`src/rtl/fetch_unit.sv`:
```
// Purpose: instruction-fetch stage; owns PC and page base, reads a synchronous imem, presents Endereco/Instrucao.
// Latency: 3 cycles per instruction (FETCH -> WAIT -> EXEC); memory data is captured the cycle after MemRdEn.
// Backpressure: none; the datapath stops fetch with Halt and the OS/BIOS restarts it with CtxLoad.
// Optional feature: define PAGE_LIMIT_EN to add the CtxLimit input, the Fault output and the PC page-limit check.
// Ports: Clock/Reset (async active-low); NextPC, Halt from the datapath; CtxLoad/CtxPC/CtxBase[/CtxLimit] for
//   process switches; MemRdEn/MemAddr/MemData to imem; Endereco, Instrucao, CommitEn, Halted[, Fault] to the datapath.
module fetch_unit #(
  parameter int unsigned ADDR_W   = 10,
  parameter logic [31:0] RESET_PC = 32'd0
) (
  input  logic              Clock,
  input  logic              Reset,
  input  logic [31:0]       NextPC,
  input  logic              Halt,
  input  logic              CtxLoad,
  input  logic [31:0]       CtxPC,
  input  logic [31:0]       CtxBase,
`ifdef PAGE_LIMIT_EN
  input  logic [31:0]       CtxLimit,
  output logic              Fault,
`endif
  output logic              MemRdEn,
  output logic [ADDR_W-1:0] MemAddr,
  input  logic [31:0]       MemData,
  output logic [31:0]       Endereco,
  output logic [31:0]       Instrucao,
  output logic              CommitEn,
  output logic              Halted
);

  typedef enum logic [2:0] {S_IDLE, S_FETCH, S_WAIT, S_EXEC, S_HALTED} state_t;

  state_t      state;
  logic [31:0] pc;
  logic [31:0] base;
  logic        exec_q;

  // Next-fetch selection: every path into FETCH goes through here so the
  // read enable and physical address can be registered on the way in.
  logic        ctx_take;
  logic        start_fetch;
  logic [31:0] nxt_pc;
  logic [31:0] nxt_base;
  logic [31:0] fetch_sum;
  logic        fetch_ok;
  logic        unused_sum;
`ifdef PAGE_LIMIT_EN
  logic [31:0] limit;
  logic [31:0] nxt_limit;
`endif

  // A context load is ignored while IDLE (the first fetch after reset wins).
  assign ctx_take = CtxLoad && (state != S_IDLE);

  always_comb begin
    start_fetch = 1'b0;
    nxt_pc      = pc;
    nxt_base    = base;
`ifdef PAGE_LIMIT_EN
    nxt_limit   = limit;
`endif
    if (ctx_take) begin
      start_fetch = 1'b1;
      nxt_pc      = CtxPC;
      nxt_base    = CtxBase;
`ifdef PAGE_LIMIT_EN
      nxt_limit   = CtxLimit;
`endif
    end else if (state == S_IDLE) begin
      start_fetch = 1'b1;
    end else if (state == S_EXEC && !Halt) begin
      start_fetch = 1'b1;
      nxt_pc      = NextPC;
    end
  end

  // Physical address wraps modulo 2^ADDR_W simply by truncating the sum.
  assign fetch_sum  = nxt_pc + nxt_base;
  assign unused_sum = ^fetch_sum;

`ifdef PAGE_LIMIT_EN
  assign fetch_ok = (nxt_pc < nxt_limit);
`else
  assign fetch_ok = 1'b1;
`endif

  always_ff @(posedge Clock or negedge Reset) begin
    if (!Reset) begin
      state     <= S_IDLE;
      pc        <= RESET_PC;
      base      <= '0;
      exec_q    <= 1'b0;
      MemRdEn   <= 1'b0;
      MemAddr   <= '0;
      Instrucao <= '0;
      Halted    <= 1'b0;
`ifdef PAGE_LIMIT_EN
      limit     <= 32'hFFFF_FFFF;
      Fault     <= 1'b0;
`endif
    end else begin
      MemRdEn <= 1'b0;
      exec_q  <= 1'b0;
      if (start_fetch) begin
        state   <= S_FETCH;
        pc      <= nxt_pc;
        base    <= nxt_base;
        MemRdEn <= fetch_ok;
        MemAddr <= fetch_sum[ADDR_W-1:0];
        Halted  <= 1'b0;
`ifdef PAGE_LIMIT_EN
        limit   <= nxt_limit;
        if (ctx_take) Fault <= 1'b0;
`endif
      end else begin
        case (state)
          S_FETCH: begin
`ifdef PAGE_LIMIT_EN
            // Out-of-page PC: the read was already suppressed on entry.
            if (pc >= limit) begin
              Fault  <= 1'b1;
              Halted <= 1'b1;
              state  <= S_HALTED;
            end else
`endif
            state <= S_WAIT;
          end
          S_WAIT: begin
            Instrucao <= MemData;
            exec_q    <= 1'b1;
            state     <= S_EXEC;
          end
          S_EXEC: begin
            // Only reached here with Halt=1; the run case is start_fetch.
            Halted <= 1'b1;
            state  <= S_HALTED;
          end
          S_HALTED: state <= S_HALTED;
          default:  state <= S_IDLE;
        endcase
      end
    end
  end

  // A context load in EXEC aborts the instruction in the same cycle.
  assign CommitEn = exec_q && !CtxLoad;
  assign Endereco = pc;

endmodule

```
`config.mk`:
```
export PLATFORM = ihp-sg13g2
export DESIGN_NAME = fetch_unit
export DESIGN_NICKNAME = d
export VERILOG_FILES = /design/src/rtl/fetch_unit.sv
export SDC_FILE = /design/constraint.sdc
export NUM_CORES = 1
export LEC_CHECK = 0
export BUFFER_PORTS_ARGS = -buffer_cell sg13g2_buf_2
export CAP_MARGIN = 20
export CORE_UTILIZATION = 55
export CTS_BUF_LIST = sg13g2_buf_4
export CTS_CLUSTER_SIZE = 5
export DETAILED_ROUTE_END_ITERATION = 6
export HOLD_SLACK_MARGIN = 0.15
export PLACE_DENSITY = 0.91
export SLEW_MARGIN = 5
export SYNTH_ARGS = -nofsm -noshare
export SYNTH_HDL_FRONTEND = slang
export SYNTH_SLANG_ARGS = --single-unit
```
`constraint.sdc`:
```
create_clock -name Clock -period 3.3 [get_ports Clock]
set_clock_uncertainty 0.2 [all_clocks]
set_input_delay 0.165 -clock Clock [delete_from_list [all_inputs] [get_ports Clock]]
set_output_delay 0.165 -clock Clock [all_outputs]
set_load 0.05 [all_outputs]
```
==> reports/metrics.csv, run 1 <==
stage;metric;value;unit
run_status;run status;finished with violations;
run_status;violated checks;max-fanout violations;
timing;Slew @ Worst Pin;0.4822;ns
timing;Final Hold Vio Count;0;
drt;antenna viol nets, final;0;
setup_path;Crit Path Class;reg -> reg;
timing;final setup margin;0.8902;ns
drt;Metal3 wire length;10.19;mm
cts;clock buffer count from CTS;17;
cells_and_area;fill count;423;
synthesis;warnings from Yosys;1;
cells_and_area;area grow syn2layout;52.04;%
min_path;HP Class;reg -> reg;
drt;DR vias;4883;
floorplan;Initial Utilization;0.5651;
min_path;hold_sp;Halted;
drt;Routed WL;26.20;mm
placement;IO buf count;186;
synthesis;Seq/Total Area, Yosys;0.5250;
synthesis;cells after synthesis;401;
grt;Overall Global Routing Usage;0.1317;
power;pwr dens;364.2;mW/mm2
floorplan;TAP cells;0;
timing;Max Slew Vio Count;0;
placement;Cell Area, Placed;0.01001;mm2
setup_path;critical path arrival;2.39;ns
cts;CTS sink count;90;
cts;clk slew on worst S/H paths;0.05;ns
power;P_leak;0.2765;uW
placement;placed instance count;599;
setup_path;CP startpoint kind;flip-flop;
placement;worst setup slack after placement;1.015;ns
timing;RSZ-0062 raised after global routing;false;
timing;Slew headroom;0.8077;
grt;first-pass GRT wire length;37.24;mm
drt;Vias/cell;6.309;
floorplan;die area;0.02515;mm2
setup_path;critical path launch point;state[0];
setup_path;crit end category;flip-flop;
grt;initial antenna violation count;0;
drt;Metal4 routed WL;2.004;mm
timing;TNS Setup;0;ns
synthesis;register bit total from synthesis;90;
synthesis;syn_area_per_cell;20.94;um2
grt;vias in the first global route;4740;
drt;Initial DRT Pass Iterations;5;
cells_and_area;ant diodes;0;
cts;H-tree Lvls;4;
synthesis;number of distinct library cells after synthesis;38;
setup_path;Worst Path Required;3.28;ns
timing;# setup viols final;0;
floorplan;Die Y;158.6;um
setup_path;Worst Path Max Fanout;8;
cts;clock buffer depth;2;
drt;# DRC;0;
synthesis;mapped cell area;0.008399;mm2
timing;Period minus WS final;2.410;ns
floorplan;Placeable Area;0.01486;mm2
cts;Root Driver;buf_4;
placement;GP Congestion;0.5844;
placement;detailed placement HPWL;15.49;mm
grt;global route overflow;0;
flow_run;Max Cap Viol;0;
setup_path;FF-to-FF Start;state[0];
cells_and_area;# nets final;902;
cts;worst-skew pair later-pin latency;0.30;ns
timing;period utilization;0.7302;
grt;largest net degree at the start of global routing;17;
drt;DRT iter0 DRCs;529;
timing;Fmax;415.0;MHz
synthesis;Post-Syn Nets;533;
timing;max-fanout violation count;1;
cells_and_area;ratio of cells with drive above 1 in the final layout;0.2804;
cts;CTS tree;done;
power;IR drop worst, VDD;6758;uV
floorplan;io pins;209;
floorplan;Die Wd;158.6;um
drt;Metal2 wire length;13.99;mm
floorplan;# rows;32;
cells_and_area;final non-filler cell total;774;
cells_and_area;design area;0.01277;mm2
drt;Routed WL per cell;33.85;um
## layout make-up
class | instances | area (um2) | area share
clock inverters | 6 | 32.66 | 0.002558
repair buffers | 375 | 4438 | 0.3475
flip-flops and latches | 90 | 4409 | 0.3453
inverters | 12 | 65.32 | 0.005115
multi-input cells | 274 | 3578 | 0.2802
clock buffers | 17 | 246.8 | 0.01932
## stage by stage
stage               hold WS, ns    util  power [uW]
floorplan               0.06057       -        3208
global placement        0.07409  0.6733        3607
detailed placement      0.07596  0.6733        3662
CTS                    -0.09597  0.8306        4439
global route             0.1647  0.8591        4810
finish                   0.1380  0.8591        4650
## power by group
group / total (uW) / internal [uW] / switching, uW
logic: 2070 / 964 / 1100
registers: 2120 / 1970 / 157
clock network: 458 / 194 / 264
## logic make-up after synthesis
group | after synthesis | synth area share
AOI/OAI and AO/OA | 55 | 0.06480
xor gates and xnor gates | 15 | 0.02592
buffers and inverters | 37 | 0.04904
DFF | 90 | 0.5250
muxes | 102 | 0.2208
and+or+nand+nor | 102 | 0.1145
## metal layers
layer,vias up,GRT usage,part of all wire
Metal1,2228,-,-
Metal2,2344,0.3606,0.53
Metal3,305,0.1782,0.39
Metal4,6,0.01213,0.076
Metal5,-,0,0.0010
## final timing paths
check | end | slack [ns] | cells after the start
worst min register to register | Halted | 0.14 | 2
min in group asynchronous | Instrucao[24] | 0.30 | 2
max in group asynchronous | Instrucao[4] | 1.85 | 5
worst max-delay path | MemAddr[1] | 0.89 | 10
worst max register to register | MemAddr[1] | 0.89 | 10
worst min-delay path | Halted | 0.14 | 2
## sequential cells by signal (all words and copies together) (netlist names)
signal / flops
Instrucao: 32
MemAddr: 10
exec_q: 1
MemRdEn: 1
base: 10
Halted: 1
Endereco: 32
state: 3
## worst max-delay path, stage by stage (launching register included)
cell	delay, ns
dfrbpq_1	0.22
buf_1	0.15
nand3b_1	0.23
nor2_2	0.11
buf_1	0.26
mux2_1	0.24
a21o_1	0.13
o21ai_1	0.16
xnor2_1	0.13
o21ai_1	0.07
dlygate4sd3_1	0.39
## placed cells by master (no fill, tap or decap), types with 5 or more instances in the layout
cell             n
buf_2          186
dlygate4sd3_1  152
mux2_1         100
dfrbpq_1        90
buf_1           37
o21ai_1         25
nand2_1         21
nor2_1          20
a21oi_1         19
inv_1           18
buf_4           17
xnor2_1         10
and2_1           9
nand3_1          9
nor3_1           6
and3_1           6
xor2_1           5
## cell usage after synthesis (all sizes together)
master	count	area (um2)
nand3b	2	25.40
buf	25	346.6
nor4	4	54.43
and2	10	92.53
nor2	23	177.8
nand2	23	174.2
inv	12	65.32
nor2b	4	36.29
o21ai	25	226.8
dfrbpq	90	4409
a221oi	4	58.06
or3	2	25.40
xor2	5	72.58
a21o	4	50.80
mux2	102	1854
and3	6	76.20
nand3	9	81.65
and4	3	45.36
nor3	7	70.76
or2	4	39.92
a22oi	2	21.70
xnor2	10	145.2
a21oi	20	186.9
or4	2	29.03
nand4	3	32.66
## timing repair
| action | in CTS | in global routing |
|---|---|---|
| setup buffers | 0 | 0 |
| hold endpoints to repair | 98 | 30 |
| hold buffers | 126 | 26 |
| gates resized for setup | 0 | 0 |
(Power assumes the default switching activity.)
==> inputs of run 2 (changes only) <==
- CORE_UTILIZATION: 55 -> 51
- PLACE_DENSITY: 0.91 -> 0.85
- clock period: 3.3 -> 2.4 ns (I/O delays scaled with it)
==> reports/metrics.csv, run 2 (synthesis results as in run 1) <==
stage;metric;value;unit
floorplan;Placeable Area;0.01593;mm2
grt;Metal4 Usage GRT;0.004980;
setup_path;critical path arrival;2.26;ns
power;P_leak;0.3304;uW
setup_path;r2r worst-path depth;11;
drt;Initial DRT Pass Iterations;4;
placement;IO buf count;186;
cts;H-tree Lvls;4;
cts;worst-skew pair later-pin latency;0.28;ns
timing;# setup viols final;0;
grt;global route overflow;0;
grt;largest net degree at the start of global routing;17;
floorplan;TAP cells;0;
timing;Slew @ Worst Pin;0.2708;ns
drt;DRT iter0 DRCs;296;
cts;clock buffer count from CTS;17;
timing;Fmax;434.4;MHz
timing;Period minus WS final;2.302;ns
cells_and_area;ratio of cells with drive above 1 in the final layout;0.2798;
setup_path;crit end category;flip-flop;
cells_and_area;most common cell after layout, fill and taps aside;buf_2;
cells_and_area;ant diodes;0;
drt;Metal4 routed WL;1.259;mm
drt;# DRC;0;
cts;setup bufs post-CTS;0;
run_status;violated checks;max-fanout violations;
power;IR drop worst, VDD;10220;uV
timing;Max Slew Vio Count;0;
cts;clock buffer depth;2;
timing;max-fanout violation count;1;
floorplan;io pins;209;
grt;busiest grt layer;Metal2;
power;pwr dens;489.7;mW/mm2
cts;CTS tree;done;
setup_path;Crit Path Class;reg -> reg;
placement;worst setup slack after placement;0.2562;ns
placement;GP Congestion;0.5977;
cts;CTS sink count;90;
timing;Final Hold Vio Count;0;
min_path;hold_sp;MemAddr[6];
floorplan;# rows;33;
run_status;run status;finished with violations;
setup_path;Worst Path Max Fanout;8;
drt;Routed WL;23.18;mm
drt;antenna viol nets, final;0;
drt;DR vias;4613;
cells_and_area;most frequent cells in the layout;buf_2 (187), dlygate4sd3_1 (153), mux2_1 (100);
cells_and_area;area grow syn2layout;52.60;%
drt;Vias/cell;5.922;
timing;Slew headroom;0.8920;
grt;Overall Global Routing Usage;0.1115;
floorplan;Initial Utilization;0.5273;
timing;final setup margin;0.09788;ns
setup_path;R2R setup slack;0.1;ns
power;total power;6276;uW
drt;Metal2 wire length;13.14;mm
drt;Metal3 wire length;8.759;mm
cts;clk slew on worst S/H paths;0.05;ns
setup_path;Worst Path Required;2.36;ns
grt;GR Layer Usage Metal3;0.1505;
cells_and_area;design area;0.01282;mm2
grt;grt Metal2 use;0.3091;
grt;vias in the first global route;4525;
grt;initial antenna violation count;0;
floorplan;Die Y;163.3;um
setup_path;CP startpoint kind;flip-flop;
grt;first-pass GRT wire length;33.21;mm
cells_and_area;# nets final;907;
min_path;hold path cells;1;
setup_path;FF-to-FF Start;state[2];
placement;Cell Area, Placed;0.01004;mm2
placement;detailed placement HPWL;15.24;mm
min_path;HP Class;reg -> reg;
cts;CTS resizes;0;
setup_path;critical path launch point;state[2];
floorplan;Die Wd;163.3;um
timing;period utilization;0.9592;
drt;Routed WL per cell;29.76;um
floorplan;die area;0.02668;mm2
flow_run;Max Cap Viol;0;
cts;Root Driver;buf_4;
run 2: cell types whose count changed in the layout (fill, tap and decap cells not counted):
cell	delta
buf_1	+3
buf_2	+1
dlygate4sd3_1	+1
run 2: through the flow:
stage	hold slack (ns)	util	cells	TNS (ns)
floorplan	0.01557	-	401	0
global placement	0.07653	0.6303	603	0
detailed placement	0.08099	0.6303	603	0
CTS	-0.1503	0.7771	752	0
global route	0.1598	0.8047	779	-0.04727
finish	0.1377	0.8047	779	0
run 2: critical path, stage by stage, from the launching register on:
cell      delay [ns]
dfrbpq_1        0.26
or3_1           0.20
and2_1          0.21
buf_1           0.19
buf_1           0.17
nor3_1          0.10
o21ai_1         0.15
o21ai_1         0.14
nor3_1          0.16
nor3_2          0.09
nor4_1          0.21
nor4_2          0.09
run 2: layout make-up:
| type | count | area [um2] |
|---|---|---|
| Inverter | 12 | 65.32 |
| Clock buffer | 17 | 246.8 |
| Timing Repair Buffer | 380 | 4485 |
| Sequential cell | 90 | 4409 |
| Fill cell | 567 | 3110 |
| Multi-Input combinational cell | 274 | 3578 |
| Clock inverter | 6 | 32.66 |
run 2: timing repair:
| item | in CTS | in global routing |
|---|---|---|
| setup endpoints to repair | 0 | 0 |
| hold buffers | 126 | 27 |
| hold endpoints to repair | 108 | 21 |
run 2: worst paths after layout:
kind	endpoint
max	MemAddr[9]
min	MemAddr[6]
max reg2reg	MemAddr[9]
min reg2reg	MemAddr[6]
max in group asynchronous	Endereco[22]
min in group asynchronous	Endereco[7]
run 2: report_power, final:
part | switching (uW) | total, uW | internal [uW]
Clock | 338 | 605 | 266
Combinational | 1450 | 2770 | 1320
Sequential | 196 | 2900 | 2710
run 2: metal layers:
| layer | part of all wire | vias to the layer above |
|---|---|---|
| Metal5 | 0.00078 | - |
| Metal4 | 0.054 | 2 |
| Metal3 | 0.38 | 170 |
| Metal2 | 0.57 | 2195 |
| Metal1 | - | 2246 |
==> inputs of run 3 (changes only) <==
- CAP_MARGIN: 20 -> default
- CORE_MARGIN: default -> 22
- clock period: 2.4 -> 2.16 ns (I/O delays scaled with it)
==> reports/metrics.csv, run 3 (synthesis results as in run 1) <==
stage;metric;value;unit
floorplan;Die Y;172.3;um
grt;Metal4 Usage GRT;0.01176;
cells_and_area;most frequent cells in the layout;buf_2 (201), dlygate4sd3_1 (152), mux2_1 (100);
timing;max-fanout violation count;1;
timing;RSZ-0062 raised after global routing;true;
setup_path;Crit Path Class;reg -> reg;
power;internal cell power;4797;uW
setup_path;CP startpoint kind;flip-flop;
drt;Vias/cell;5.900;
cts;clock buffer count from CTS;17;
cells_and_area;Finished Core Util;0.8092;
timing;Fmax;470.2;MHz
timing;TNS Setup;0;ns
drt;Initial DRT Pass Iterations;6;
power;sequential power share;0.458;
cells_and_area;most common cell after layout, fill and taps aside;buf_2;
cells_and_area;final non-filler cell total;787;
timing;Final Hold Vio Count;0;
power;P_leak;0.3380;uW
setup_path;cells along the critical path;and2_2 -> buf_2 -> a21oi_1 -> o21ai_1 -> nand4_1 -> o21ai_1 -> nor3_2 -> nor3_2 -> nor4_1 -> nor4_2;
run_status;violated checks;max-fanout violations;
grt;largest net degree at the start of global routing;17;
cells_and_area;fill count;523;
drt;antenna viol nets, final;0;
grt;busiest grt layer;Metal2;
grt;GR Layer Usage Metal3;0.1451;
cts;Root Driver;buf_4;
floorplan;die area;0.02970;mm2
placement;detailed placement HPWL;16.00;mm
setup_path;Worst Path Required;2.10;ns
placement;Cell Area, Placed;0.01006;mm2
placement;IO buf count;186;
drt;Routed WL;24.76;mm
power;combinational share of power;0.448;
cts;clock buffer depth;2;
drt;DRT iter0 DRCs;324;
cells_and_area;ratio of cells with drive above 1 in the final layout;0.3050;
cells_and_area;design area;0.01294;mm2
cts;worst-skew pair later-pin latency;0.28;ns
power;IR drop worst, VDD;7500;uV
timing;period utilization;0.9847;
grt;vias in the first global route;4539;
cts;CTS sink count;90;
placement;placed instance count;605;
timing;Hold Slack;0.1234;ns
power;Clock Power Share;0.094;
setup_path;crit end category;flip-flop;
power;pwr dens;543.6;mW/mm2
setup_path;critical path arrival;2.06;ns
drt;DR vias;4643;
grt;grt Metal2 use;0.2948;
placement;GP Congestion;0.6025;
setup_path;Worst path slowest cell;dfrbpq_1;
cells_and_area;# nets final;915;
floorplan;Placeable Area;0.01599;mm2
timing;Slew headroom;0.8372;
cells_and_area;ant diodes;0;
drt;# DRC;0;
timing;Period minus WS final;2.127;ns
setup_path;CP top delay family;simple AND/OR/NAND/NOR gates;
floorplan;io pins;209;
floorplan;# rows;33;
flow_run;Max Cap Viol;0;
setup_path;worst path bufs/invs;1;
timing;Slew @ Worst Pin;0.4083;ns
grt;first-pass GRT wire length;34.58;mm
drt;Routed WL per cell;31.46;um
grt;Overall Global Routing Usage;0.1079;
run_status;run status;finished with violations;
cts;H-tree Lvls;4;
setup_path;Worst Path Max Fanout;7;
cts;CTS tree;done;
min_path;HP Class;reg -> reg;
floorplan;Die Wd;172.3;um
cells_and_area;area grow syn2layout;54.03;%
power;switching part of the total;0.3178;
floorplan;Initial Utilization;0.5254;
cts;clk slew on worst S/H paths;0.05;ns
floorplan;TAP cells;0;
timing;Max Slew Vio Count;0;
power;Sw Pwr;2235;uW
grt;global route overflow;0;
timing;# setup viols final;0;
grt;initial antenna violation count;0;
setup_path;crit-path max cell delay;0.23;ns
==> run 3: changes by cell type in the layout (fill, tap and decap cells not counted), moves of 2 or more <==
cell	before	now
buf_2	187	201
buf_1	40	33
nor3_1	6	3
nor3_2	1	4
buf_4	17	19
==> run 3: path summary, 6_finish.rpt <==
kind                             from           end  slack, ns  cells past startpoint
min reg2reg                MemAddr[8]    MemAddr[8]       0.12                      1
max in group asynchronous       Reset  Instrucao[4]       0.91                      5
max reg2reg                  state[1]    MemAddr[9]       0.03                     10
max                          state[1]    MemAddr[9]       0.03                     10
min in group asynchronous       Reset   Endereco[5]       0.20                      2
min                        MemAddr[8]    MemAddr[8]       0.12                      1
==> run 3: power groups by stage <==
stage | combinational [uW] | clock [uW] | sequential, uW
3_3_place_gp | 2340 | 0 | 3210
4_1_cts | 2930 | 670 | 3210
2_1_floorplan | 828 | 0 | 4070
3_5_place_dp | 2380 | 0 | 3230
6_report | 3150 | 662 | 3220
5_1_grt | 3310 | 733 | 3260
==> run 3: through the flow <==
step | power, uW | setup WS (ns)
2_1_floorplan | 4900 | 0.2666
3_3_place_gp | 5546 | 0.1760
3_5_place_dp | 5609 | 0.05998
4_1_cts | 6809 | 0.03813
5_1_grt | 7304 | -0.1090
6_report | 7033 | 0.03302
==> run 3: cell type report <==
type / count / area [um2] / share of cell area
timing repair buffer: 388 / 4574 / 0.3536
sequential: 90 / 4411 / 0.3410
multi-input combinational: 274 / 3607 / 0.2788
clock buffer: 17 / 246.8 / 0.01907
inverter: 12 / 65.32 / 0.005049
clock inverter: 6 / 32.66 / 0.002525
==> run 3: repair_timing <==
item / in CTS / in global routing
resized for setup: 0 / 15
endpoints found under the setup margin: 0 / 27
hold endpoints to repair: 100 / 22
setup buffers: 0 / 7
hold buffers: 126 / 26
==> run 3: routing by layer <==
layer | wire length [um] | part of all wire
Metal2 | 13640 | 0.55
Metal3 | 9430 | 0.38
Metal4 | 1675 | 0.068
Metal5 | 14 | 0.00057
